<file path="config.mk">
export PLATFORM = asap7
export DESIGN_NAME = bat_ram_arbiter
export DESIGN_NICKNAME = d
export VERILOG_FILES = /design/src/rtl/bat_pkg.sv /design/src/rtl/bat_rr_pick.sv /design/src/rtl/bat_ram_arbiter.sv
export SDC_FILE = /design/constraint.sdc
export NUM_CORES = 1
export LEC_CHECK = 0
export BUFFER_PORTS_ARGS = -buffer_cell BUFx2_ASAP7_75t_R
export CAP_MARGIN = 0
export CORE_UTILIZATION = 53
export CORNER = TC
export CTS_CLUSTER_SIZE = 28
export DETAILED_ROUTE_END_ITERATION = 12
export GPL_TIMING_DRIVEN = 0
export PLACE_DENSITY = 0.89
export SLEW_MARGIN = 20
export SYNTH_ARGS = -nofsm -noshare
export SYNTH_HDL_FRONTEND = slang
export SYNTH_SLANG_ARGS = --single-unit
</file>
<file path="constraint.sdc">
# times in ps, capacitances in fF
create_clock -name CLK -period 347 [get_ports CLK]
set_input_delay 69.4 -clock CLK [delete_from_list [all_inputs] [get_ports CLK]]
set_output_delay 69.4 -clock CLK [all_outputs]
set_load 2 [all_outputs]
</file>
<file path="src/rtl/bat_pkg.sv">
// Shared types and constants for the BAT MAR/RAM arbiter.
package bat_pkg;

    typedef enum logic [1:0] {
        IDLE,
        ADDR,
        XFER,
        DONE
    } bat_state_t;

    localparam logic PORT_CPU = 1'b0;
    localparam logic PORT_LDR = 1'b1;

    localparam logic RW_READ  = 1'b1;
    localparam logic RW_WRITE = 1'b0;

    function automatic logic [1:0] port_onehot(input logic port);
        return port ? 2'b10 : 2'b01;
    endfunction

endpackage

</file>
<file path="src/rtl/bat_rr_pick.sv">
// Round-robin port selection with lock retention; purely combinational.
module bat_rr_pick
    import bat_pkg::*;
(
    input  logic [1:0] req,
    input  logic [1:0] lock,
    input  logic       cur,
    input  logic       last,
    input  logic       burst_lim,
    output logic       pick,
    output logic       valid
);

    logic other;

    always_comb begin
        other = ~cur;
        valid = |req;
        pick  = PORT_CPU;
        // A sole locked requester is never forced to yield.
        if (req[cur] && lock[cur] && (!burst_lim || !req[other])) begin
            pick = cur;
        end else if (&req) begin
            pick = ~last;
        end else if (req[PORT_LDR]) begin
            pick = PORT_LDR;
        end else begin
            pick = PORT_CPU;
        end
    end

endmodule

</file>
<file path="src/rtl/bat_ram_arbiter.sv">
// Two-port MAR/RAM arbiter: grants one requester, sequences MAR load then RAM
// enable, and returns read data alongside a one-cycle acknowledge.
module bat_ram_arbiter
    import bat_pkg::*;
#(
    parameter int ADDR_W    = 8,
    parameter int DATA_W    = 16,
    parameter int MAX_BURST = 4
)(
    input  logic              CLK,
    input  logic              RST,
    input  logic [1:0]        REQ,
    input  logic [1:0]        LOCK,
    input  logic [1:0]        RW,
    input  logic [ADDR_W-1:0] ADDR0,
    input  logic [ADDR_W-1:0] ADDR1,
    input  logic [DATA_W-1:0] WDATA0,
    input  logic [DATA_W-1:0] WDATA1,
    output logic [1:0]        GNT,
    output logic [1:0]        ACK,
    output logic [DATA_W-1:0] RDATA,
    output logic              MAR_LOAD,
    output logic [ADDR_W-1:0] MAR_ADDR,
    output logic              RAM_EN,
    output logic              RAM_RW,
    output logic [DATA_W-1:0] RAM_WDATA,
    input  logic [DATA_W-1:0] RAM_RDATA,
    output logic              BUSY
);

    localparam int BW = $clog2(MAX_BURST + 1);
    localparam logic [BW-1:0] BURST_MAX = BW'(MAX_BURST);

    bat_state_t        state_reg, state_next;
    logic              cur_reg, cur_next;
    logic              last_reg, last_next;
    logic [BW-1:0]     burst_reg, burst_next;
    logic              rw_lat_reg, rw_lat_next;
    logic [DATA_W-1:0] wdata_lat_reg, wdata_lat_next;
    logic [1:0]        gnt_reg, gnt_next;
    logic [1:0]        ack_reg, ack_next;
    logic [DATA_W-1:0] rdata_reg, rdata_next;
    logic              mar_load_reg, mar_load_next;
    logic [ADDR_W-1:0] mar_addr_reg, mar_addr_next;
    logic              ram_en_reg, ram_en_next;
    logic              ram_rw_reg, ram_rw_next;
    logic [DATA_W-1:0] ram_wdata_reg, ram_wdata_next;
    logic              busy_reg, busy_next;

    logic [1:0] lock_eff;
    logic       burst_lim;
    logic       pick;
    logic       pick_valid;
    logic       keep;

    // Lock only matters at the end of a transfer; IDLE arbitration ignores it.
    assign lock_eff  = (state_reg == DONE) ? LOCK : 2'b00;
    assign burst_lim = (burst_reg >= BURST_MAX);

    bat_rr_pick u_pick (
        .req       (REQ),
        .lock      (lock_eff),
        .cur       (cur_reg),
        .last      (last_reg),
        .burst_lim (burst_lim),
        .pick      (pick),
        .valid     (pick_valid)
    );

    // Re-picking the current port with its lock asserted can only come from
    // the lock override: the plain tie rule would have chosen the other port.
    assign keep = pick_valid && (pick == cur_reg) && lock_eff[cur_reg];

    always_comb begin
        state_next     = state_reg;
        cur_next       = cur_reg;
        last_next      = last_reg;
        burst_next     = burst_reg;
        rw_lat_next    = rw_lat_reg;
        wdata_lat_next = wdata_lat_reg;
        gnt_next       = gnt_reg;
        ack_next       = 2'b00;
        rdata_next     = rdata_reg;
        mar_load_next  = 1'b0;
        mar_addr_next  = mar_addr_reg;
        ram_en_next    = 1'b0;
        ram_rw_next    = RW_READ;
        ram_wdata_next = ram_wdata_reg;

        case (state_reg)
            IDLE, DONE: begin
                gnt_next   = 2'b00;
                state_next = IDLE;
                if (pick_valid) begin
                    state_next     = ADDR;
                    cur_next       = pick;
                    last_next      = pick;
                    gnt_next       = port_onehot(pick);
                    rw_lat_next    = RW[pick];
                    wdata_lat_next = pick ? WDATA1 : WDATA0;
                    mar_addr_next  = pick ? ADDR1 : ADDR0;
                    mar_load_next  = 1'b1;
                    if (keep) begin
                        burst_next = (burst_reg == BURST_MAX) ? burst_reg
                                                              : burst_reg + BW'(1);
                    end else begin
                        burst_next = BW'(1);
                    end
                end
            end
            ADDR: begin
                state_next  = XFER;
                ram_en_next = 1'b1;
                ram_rw_next = rw_lat_reg;
                if (rw_lat_reg == RW_WRITE) begin
                    ram_wdata_next = wdata_lat_reg;
                end
            end
            XFER: begin
                state_next = DONE;
                ack_next   = port_onehot(cur_reg);
                if (rw_lat_reg == RW_READ) begin
                    rdata_next = RAM_RDATA;
                end
            end
            default: begin
                state_next = IDLE;
                gnt_next   = 2'b00;
            end
        endcase

        busy_next = (state_next != IDLE);
    end

    always_ff @(posedge CLK) begin
        if (!RST) begin
            state_reg     <= IDLE;
            cur_reg       <= PORT_CPU;
            last_reg      <= PORT_LDR;
            burst_reg     <= '0;
            rw_lat_reg    <= RW_READ;
            wdata_lat_reg <= '0;
            gnt_reg       <= 2'b00;
            ack_reg       <= 2'b00;
            rdata_reg     <= '0;
            mar_load_reg  <= 1'b0;
            mar_addr_reg  <= '0;
            ram_en_reg    <= 1'b0;
            ram_rw_reg    <= RW_READ;
            ram_wdata_reg <= '0;
            busy_reg      <= 1'b0;
        end else begin
            state_reg     <= state_next;
            cur_reg       <= cur_next;
            last_reg      <= last_next;
            burst_reg     <= burst_next;
            rw_lat_reg    <= rw_lat_next;
            wdata_lat_reg <= wdata_lat_next;
            gnt_reg       <= gnt_next;
            ack_reg       <= ack_next;
            rdata_reg     <= rdata_next;
            mar_load_reg  <= mar_load_next;
            mar_addr_reg  <= mar_addr_next;
            ram_en_reg    <= ram_en_next;
            ram_rw_reg    <= ram_rw_next;
            ram_wdata_reg <= ram_wdata_next;
            busy_reg      <= busy_next;
        end
    end

    assign GNT       = gnt_reg;
    assign ACK       = ack_reg;
    assign RDATA     = rdata_reg;
    assign MAR_LOAD  = mar_load_reg;
    assign MAR_ADDR  = mar_addr_reg;
    assign RAM_EN    = ram_en_reg;
    assign RAM_RW    = ram_rw_reg;
    assign RAM_WDATA = ram_wdata_reg;
    assign BUSY      = busy_reg;

endmodule
</file>
* Yosys cells after proc, flatten, opt, wreduce, memory -nomap -nowiden
Index checks and enable logic that the tools add are counted.
Operators by class: add/subtract/negate cells 1, order comparisons 4, equal/unequal tests 6, multiplexer cells 23, bitwise gates (word level) 3, reductions and logical operators 19
Operators with widths (number):
- 16-bit two-way mux | 1
- 1-bit two-way mux | 14
- 2-bit AND reduction | 7
- 2-bit two-way mux | 4
- 8-bit two-way mux | 1
- 1-bit by 2-bit less-than comparator with 1-bit output (second input constant) | 3
- 3-bit two-way mux | 2
- 2-bit one-hot mux with 3 select lines | 1
- 2-bit == test (second input constant) | 2
- 1-bit logical AND | 4
- 2-bit OR reduction | 2
- 3-bit by 1-bit adder with 3-bit output (second input constant) | 1
- 3-bit == test (second input constant) | 1
- 3-bit greater-or-equal comparator (second input constant) | 1
- 1-bit inverter | 3
- 3-bit AND reduction | 1
- 2-bit by 1-bit == test with 1-bit output (second input constant) | 1
- 1-bit zero test | 2
- 2-bit zero test | 1
- 2-bit inequality test (second input constant) | 1
- 2-bit nonzero test | 1
- 1-bit == test | 1
- 1-bit logical OR | 1
Word-level totals: bits in registers 72, bits of input ports 72, output and inout bits 48, logic and storage cells 71

* Logic depth before layout (Yosys ltp)
Gate-level depths: netlist of the first run.
depth in word-level cells 12, gate-level depth with buffers 8, mapped depth without buffers 5

* Modules after synthesis
From an unflattened synthesis of the first run, not the netlist that was laid out.
Unflattened totals: cell total of the unflattened synthesis 359, area total of the unflattened synthesis 45.081 um^2
Modules (own cells, without submodules):
- bat_ram_arbiter | times used 1, cells each 351, area an instance 44.382 um^2, sequential area each 20.995 um^2
- bat_rr_pick | times used 1, cells each 8, area an instance 0.700 um^2, sequential area each 0.000 um^2

* Worst setup path before layout of the first run
OpenSTA, ideal clock, no wires.
kind reg-to-reg, start point reg cur_reg, end point reg mar_addr_reg[3] (netlist: MAR_ADDR[3]), data arrival time 266.6 ps, slack 60.3 ps, cell stages (with the launch flop) 8, period minus slack after synthesis 286.7 ps, cells stage by stage DFFHQNx1 AND2x2 AO21x1 OA211x2 BUFx6f NOR3x1 BUFx3 OA211x2
Between the ends: word-level cells in the longest chain between the ends 7
RTL lines:
- start: declaration | line bat_ram_arbiter.sv:35 | logic cur_reg, cur_next;
- start signal: assignment | line bat_ram_arbiter.sv:154 | cur_reg <= cur_next;
- 1-bit two-way mux (implied by the code) (2 in series) | line bat_rr_pick.sv:21 | if (req[cur] && lock[cur] && (!burst_lim || !req[other])) begin
- 1-bit zero test | line bat_rr_pick.sv:21
- 1-bit logical OR | line bat_rr_pick.sv:21
- 1-bit logical AND | line bat_rr_pick.sv:21
- 1-bit two-way mux * | line bat_rr_pick.sv:21
- 8-bit two-way mux * | line bat_ram_arbiter.sv:101 | mar_addr_next = pick ? ADDR1 : ADDR0;
- end signal: assignment | line bat_ram_arbiter.sv:163 | mar_addr_reg <= mar_addr_next;
- end: declaration | line bat_ram_arbiter.sv:44 | logic [ADDR_W-1:0] mar_addr_reg, mar_addr_next;
Every way passes the cells marked *; elsewhere a longest branch is shown, timed or not. The select of a mux whose other input is x is not followed. A chain may end at the register's enable or synchronous reset.

* Worst setup path after layout of the first run
start point reg cur_reg, end point reg mar_addr_reg[5] (netlist: MAR_ADDR[5])
Same word-level chain as after synthesis.

==> reports/results.ini, run 1 <==
[setup_path]
critPathCaptureType=register
cpLargestDelayFamily=compound AO/OA/AOI/OAI gates
critical_path.cell_chain=INVx2 > AO21x1 > OA211x2 > BUFx6f > NOR3x1 > BUFx3 > OA211x2
cpMaxStageDelayCell=DFFHQNx1
arrival_ps=376
crit_top_cell=OA211x2
path_class=register to register
crit_path_start_kind=register
critPathMaxFanout=10
cp_num_buf_inv=3
crit_path_max_incr_delay_ps=81
cp.required_ps=399

[place]
gp_congestion=0.5219
place_ws_ps=19.39
placed_cell_area_um2=60.54
dp.cells=591
port_buffers=119
dp_hpwl_um=849.1

[detailed_routing]
routed-wl-m3_um=482
wl_m4_um=139
m2_length_um=363
antenna_violating_nets_post_route=0
dr.pass1.iters=4
drc=0
drt-vias-per-instance=6.626
wl_mm=1.068
dr.first_iter.drc_count=124
wire_per_inst_um=1.759
via_count=4022

[run]
drv_cap=0

[timing]
finalCritPeriodShare_pct=93.19
fmaxAchievable_ghz=3.093
maxSlewHeadroom_pct=78.91
period_needed_ps=323.4
finClkSkew_ps=6.968
tightest_slew_ps=67.50
setup_violations=0
fin_ws_ps=23.64
maxSlewViolCount=0
rsz0062_at_grt=no
hold_viol=0
fin_tns_setup_ps=0

[floorplan]
start_util_pct=54.54
die_y_um=11.70
die_area_um2=136.8
fp-row-count=35
core_area_um2=91.34
die_w_um=11.70
ios=120

[cts]
clk_latency_ps=66
cts_tree=done
cts.hold.buffers_added=0
cts_made_buffers=9
htree_levels=3
cts_sinks=72
cts_resized=0
root_buffer=BUFx2
path_clk_slew_ps=41
cts_setup_buffers=0
clockBufferDepth=2

[global_route]
overflow=0
grt_pass1_wl_mm=1.691
grt_pass1_vias=3909
grtUsageTotal_pct=9.538
grt_max_degree=14

[logic_synthesis]
synthFlopType=DFFHQNx1
synth_area_um2=49.82
synth-seq-cells=72
synth_cells=402
netlist-cell-type-count=26
seq_area_frac_synth_pct=42.14
ys_async_sr_fraction_pct=0
synth_top_area_share_pct=42.14
syn_nets=474
synth_common_cells=DFFHQNx1 (72), INVx1 (72), OA211x2 (61)
yosysTopAreaCell=DFFHQNx1
syn_avg_cell_area_um2=0.1239
synth.area.top_cells=DFFHQNx1 (42%), OA211x2 (14%), INVx1 (6.3%)
synth_warnings=1

[power_and_ir_drop]
p_leak_nw=56.64
ir_worst_vdd_v=0.005687
power.density_mw_per_mm2=18280

[cells_and_area]
layout.nets=604
drive_above_1_share_pct=50.84
synthToLayoutAreaGrowth_pct=24.76
antenna_cells=0
fin_area_um2=62.15
instances_no_fill=607

[outcome]
status=complete, no violations

[min_path]
hp-class=input pin to register

==> kinds of logic (layout without fill, tap and decap cells) <==
logic type,after synthesis,after routing,synth area share [%]
xor gates and xnor gates,2,2,0.6438
DFF,72,72,42.14
AOI/OAI and AO/OA,103,103,22.36
buffers and inverters,107,242,12.53
and+or+nand+nor,118,118,22.33
==> final timing paths <==
| kind | from | to | slack (ps) | cells after the start |
|---|---|---|---|---|
| min reg2reg | rw_lat_reg$_SDFFE_PN1P_ | RAM_RW$_SDFF_PN1_ | 55 | 1 |
| max reg2reg | cur_reg$_SDFFE_PN0P_ | MAR_ADDR[5]$_SDFFE_PN0P_ | 24 | 7 |
| min | RAM_RDATA[15] | RDATA[15]$_SDFFE_PN0P_ | 28 | 2 |
| max | cur_reg$_SDFFE_PN0P_ | MAR_ADDR[5]$_SDFFE_PN0P_ | 24 | 7 |
==> area by class of cell <==
cell class                      count  area, µm²
Sequential cell                    72      21.00
Fill cell                         470      29.19
Buffer                             33      2.974
Multi-Input combinational cell    223      22.58
Clock inverter                      5     0.4520
Inverter                           74      3.266
Tap cell                           70      2.041
Timing Repair Buffer              119      8.675
Clock buffer                       11      1.166
==> cell usage in the layout, fill, tap and decap left out, types with 4 or more instances in the layout <==
cell / n
OR3x1: 4
AO21x1: 32
NAND2x1: 35
OR2x2: 26
AND3x1: 12
AND2x2: 10
OA211x2: 61
INVx1: 72
OR5x1: 24
NOR2x1: 4
BUFx2: 155
DFFHQNx1: 72
==> routing by layer <==
metal  global-route usage [%]  part of all wire [%]
M2                      20.10                    34
M3                      17.86                    45
M4                      4.115                    13
M5                      5.082                   7.5
M6                          0                 0.094
M7                          0                     0
==> power breakdown <==
group | internal [W] | switching, W
combinational | 0.000281 | 0.000251
sequential | 0.000395 | 0.0000512
clock | 0.0000649 | 0.0000931
total | 0.000741 | 0.000395
==> metrics by stage <==
step | total power, W | util (%) | hold WS (ps)
detailed placement | 0.0009871 | 66.27 | 59.53
floorplan | 0.0008769 | - | 54.58
finish | 0.001136 | 68.04 | 27.63
global placement | 0.0009806 | 66.27 | 59.82
global route | 0.001175 | 68.04 | 21.37
CTS | 0.001137 | 68.04 | 26.62
No activity file was read; power rests on OpenSTA's default activity.
==> run 2, diff against run 1 <==
Settings changed: CORE_UTILIZATION 53 to 57, PLACE_DENSITY 0.89 to 0.94.
Clock period 347 ps to 390 ps, I/O delays scaled along.
==> run 2 against run 1 <==
Clock power shrank 8%. Cell area is essentially flat. Clock skew shrank 1.2 ps. Die area shrank 5.8%. Fmax shrank 0.29%. Total power shrank 10%. Worst hold slack gained 12 ps. Sequential share of layout area is essentially flat.
==> reports/results.ini, run 2 (same netlist as run 1, synthesis figures left out) <==
[cells_and_area]
fin_util_pct=72.88
drive_above_1_share_pct=50.75
layout_common_cells=BUFx2 (154), DFFHQNx1 (72), INVx1 (72)
fillCellCount=418
regArea_um2=21.00
final_common_cell=BUFx2
layout.nets=604
antenna_cells=0
synthToLayoutAreaGrowth_pct=24.73
multi_input_area_um2=22.58

[floorplan]
die_area_um2=128.8
ios=120
start_util_pct=58.43
die_w_um=11.35
die_y_um=11.35
core_area_um2=85.26
fp-row-count=34

[power_and_ir_drop]
power.density_mw_per_mm2=16410
p_leak_nw=56.76
p_int_w=0.0006692
ir_worst_vdd_v=0.004476
pwr-share-comb_pct=46.6
seqPwrFrac_pct=39.1
swShare_pct=34.37
power.switching_w=0.0003505
p_clk_share_pct=14.3

[cts]
htree_levels=3
cts_sinks=72
cts_resized=0
clk_latency_ps=64
cts_tree=done
clockBufferDepth=2
cts_made_buffers=9
path_clk_slew_ps=37
cts.hold.buffers_added=0
cts_setup_buffers=0
root_buffer=BUFx2

[timing]
holdWs_ps=39.25
fmaxAchievable_ghz=3.084
finClkSkew_ps=5.778
tightest_slew_ps=67.01
rsz0062_at_grt=no
hold_viol=0
period_needed_ps=324.3
maxSlewHeadroom_pct=79.06
fin_tns_setup_ps=0
finalCritPeriodShare_pct=83.15
setup_violations=0
maxSlewViolCount=0

[global_route]
m4_usage_pct=3.887
m3_usage_pct=20.96
overflow=0
grt_pass1_wl_mm=1.723
use_m2_pct=21.09
grtUsageTotal_pct=10.45
grt_max_degree=13
busiest_layer=M2
grt_pass1_vias=3976

[detailed_routing]
drt-vias-per-instance=6.596
dr.first_iter.drc_count=130
drc=0
via_count=3984
wire_per_inst_um=1.805
antenna_violating_nets_post_route=0
wl_mm=1.090
dr.pass1.iters=4

[setup_path]
crit_start=cur_reg$_SDFFE_PN0P_
cp_num_buf_inv=3
cp.required_ps=442
critPathCaptureType=register
crit_path_start_kind=register
path_class=register to register
critical_path.cell_chain=INVx2 > AO21x1 > OA211x2 > BUFx6f > NOR3x1 > BUFx3 > OA211x2
cpMaxStageDelayCell=DFFHQNx1
critPathMaxFanout=10
reg2reg_depth=7
crit_path_max_incr_delay_ps=81
cpLargestDelayFamily=compound AO/OA/AOI/OAI gates
arrival_ps=377
r2r_start=cur_reg$_SDFFE_PN0P_
crit_top_cell=OA211x2
critical_path_depth=7

[place]
port_buffers=119
dp_hpwl_um=870
gp_congestion=0.5246

[run]
drv_cap=0

[min_path]
min_from=RAM_RDATA[9]
hp-class=input pin to register
hold_depth=2

[outcome]
status=complete, no violations

## run 2: changes by cell type in the layout (fill, tap and decap cells not counted), sizes merged
cell,previous run,this run
INV,79,77
BUF,163,164
## run 2: worst register-to-register path: stages, from the launching register on
cell and delay (ps):
DFFHQNx1 81, INVx2 30, AO21x1 32, OA211x2 40, BUFx6f 25, NOR3x1 35, BUFx3 37, OA211x2 33
## run 2: final timing paths
path                                                 end  slack [ps]
worst max-delay path            MAR_ADDR[7]$_SDFFE_PN0P_          66
worst min-delay path               RDATA[9]$_SDFFE_PN0P_          39
worst max register to register  MAR_ADDR[7]$_SDFFE_PN0P_          66
worst min register to register         RAM_RW$_SDFF_PN1_          56
## run 2: power groups by stage
stage,sequential [W],clock (W),combinational [W]
global placement,0.000407,0,0.000464
global route,0.000402,0.000153,0.000495
finish,0.000398,0.000146,0.000475
CTS,0.000398,0.000147,0.000474
detailed placement,0.000409,0,0.000472
floorplan,0.000403,0,0.000378
## run 2: cell type report
| type | instances | area share [%] |
|---|---|---|
| clock buffer | 12 | 2.276 |
| clock inverter | 3 | 0.3989 |
| multi-input combinational | 223 | 36.34 |
| tap | 68 | 3.191 |
| timing repair buffer | 119 | 13.96 |
| inverter | 74 | 5.256 |
| buffer | 33 | 4.786 |
| sequential | 72 | 33.79 |
## run 2: per-layer routing
layer,routed length [µm],vias to the layer above
M1,-,1623
M2,364,2008
M3,524,287
M4,136,66
M5,65,0
M6,0,0
M7,0,-
## run 2: metrics by stage
stage                     instances  area, µm²  setup WS, ps  total power (W)
final                           604      62.14         65.71         0.001020
after global placement          589      60.48         58.55        0.0008715
after global routing            604      62.14         60.52         0.001050
after CTS                       604      62.14         70.73         0.001019
after detailed placement        589      60.48         56.32        0.0008811
after floorplan                 402      49.82         103.3        0.0007802
==> run 3, diff against run 2 <==
Settings changed: CORE_UTILIZATION 57 to 53, PLACE_DENSITY 0.94 to 0.89.
Clock period 390 ps to 308 ps, I/O delays scaled along.
==> run 3 against run 2 <==
Worst hold slack lost 20 ps. Combinational power is 28% higher. Clock skew increased by 1.4 ps. Highest routed layer unchanged. Largest cell class unchanged. Global-route usage shrank 0.83 points. Total power grew 27%.
==> reports/results.ini, run 3 (same netlist as run 1, synthesis figures left out) <==
[outcome]
status=complete, no violations

[setup_path]
critPathCaptureType=register
crit_top_cell=OA211x2
critical_path.cell_chain=AND2x2 > AO21x1 > OA211x2 > BUFx6f > BUFx12f > OR5x1 > OA211x2
path_class=register to register
crit_path_max_incr_delay_ps=82
cp.required_ps=371
cpMaxStageDelayCell=DFFHQNx2
arrival_ps=366
critPathMaxFanout=7
crit_path_start_kind=register

[cells_and_area]
multi_input_area_um2=22.73
drive_above_1_share_pct=51.85
fin_util_pct=69.16
regArea_um2=21.01
layout_common_cells=BUFx2 (152), INVx1 (72), DFFHQNx1 (71)
synthToLayoutAreaGrowth_pct=26.81
final_common_cell=BUFx2
layout.nets=609
antenna_cells=0
fillCellCount=458

[detailed_routing]
wire_per_inst_um=1.783
drt-vias-per-instance=6.752
m2_length_um=369
routed-wl-m3_um=502
drc=0
via_count=4132
dr.pass1.iters=4
dr.first_iter.drc_count=132
wl_m4_um=141
wl_mm=1.091
antenna_violating_nets_post_route=0
maxUsedRoutingLayer=M5

[power_and_ir_drop]
ir_worst_vdd_v=0.006295
p_clk_share_pct=13.8
seqPwrFrac_pct=39.0
power.switching_w=0.0004485
p_int_w=0.0008423
swShare_pct=34.74
power.density_mw_per_mm2=20430
pwr-share-comb_pct=47.2
p_leak_nw=58.91

[timing]
rsz0062_at_grt=yes
maxSlewHeadroom_pct=75.66
tightest_slew_ps=77.88
finalCritPeriodShare_pct=98.49
maxSlewViolCount=0
hold_viol=0
fmaxAchievable_ghz=3.296
setup_violations=0
holdWs_ps=19.64
finClkSkew_ps=7.215
period_needed_ps=303.4

[global_route]
grt_pass1_vias=3932
overflow=0
grt_max_degree=14
grtUsageTotal_pct=9.622
grt_pass1_wl_mm=1.707

[cts]
clockBufferDepth=2
clk_latency_ps=66
root_buffer=BUFx2
path_clk_slew_ps=41
htree_levels=3
cts_tree=done
cts_sinks=72
cts_made_buffers=9

[run]
drv_cap=0

[floorplan]
start_util_pct=54.54
fp-row-count=35
ios=120
die_area_um2=136.8
die_y_um=11.70
die_w_um=11.70
core_area_um2=91.34

[min_path]
hp-class=input pin to register

[place]
port_buffers=119
dp_hpwl_um=849.1
gp_congestion=0.5219

run 3: layout make-up:
cell class                      count  share of cell area [%]
Buffer                             32                   4.870
Clock buffer                       11                   1.846
Clock inverter                      5                  0.7154
Inverter                           74                   5.170
Multi-Input combinational cell    223                   35.98
Sequential cell                    72                   33.26
Tap cell                           70                   3.231
Timing Repair Buffer              125                   14.93
run 3: routing by layer:
| layer | track usage (%) | vias up |
|---|---|---|
| M5 | 5.082 | 0 |
| M1 | - | 1633 |
| M2 | 20.45 | 2082 |
| M6 | 0 | 0 |
| M7 | 0 | - |
| M3 | 18.18 | 336 |
| M4 | 3.792 | 81 |
run 3: what timing repair did:
| action | in CTS | in global routing |
|---|---|---|
| hold buffers | 0 | 0 |
| cloned | 0 | 2 |
| setup buffers | 4 | 0 |
| endpoints found under the hold margin | 0 | 0 |
| resized for setup | 4 | 14 |
| endpoints found under the setup margin | 20 | 23 |
| pin swaps | 2 | 47 |
run 3: power by group through the flow:
stage | Clock, W | Sequential (W) | Combinational [W]
floorplan | 0 | 0.000510 | 0.000478
global placement | 0 | 0.000516 | 0.000589
detailed placement | 0 | 0.000517 | 0.000595
CTS | 0.000179 | 0.000503 | 0.000606
global route | 0.000189 | 0.000508 | 0.000637
finish | 0.000179 | 0.000503 | 0.000609
run 3: worst paths after layout:
path,cells after the start,slack (ps),end,start
max,7,5,wdata_lat_reg[10]$_SDFFE_PN0P_,cur_reg$_SDFFE_PN0P_
min,2,20,RDATA[15]$_SDFFE_PN0P_,RAM_RDATA[15]
max reg2reg,7,5,wdata_lat_reg[10]$_SDFFE_PN0P_,cur_reg$_SDFFE_PN0P_
min reg2reg,1,55,RAM_RW$_SDFF_PN1_,rw_lat_reg$_SDFFE_PN1P_
run 3: through the flow:
step | setup slack, ps | power (W) | TNS (ps) | std cells | cell area [µm²]
2_1_floorplan | 21.29 | 0.0009880 | 0 | 402 | 49.82
4_1_cts | 1.064 | 0.001289 | 0 | 611 | 62.69
3_5_place_dp | -11.81 | 0.001112 | -214.8 | 591 | 60.54
5_1_grt | -1.132 | 0.001335 | -1.491 | 612 | 63.18
3_3_place_gp | -7.468 | 0.001105 | -117.9 | 591 | 60.54
6_report | 4.642 | 0.001291 | 0 | 612 | 63.18
run 3: critical path, delay by kind of cell, from the launching register on:
kind	cells	cell delay, ps
AND/OR/NAND/NOR	2	68
AO/OA/AOI/OAI	3	101
flip-flops	1	82
buffers and inverters	2	47
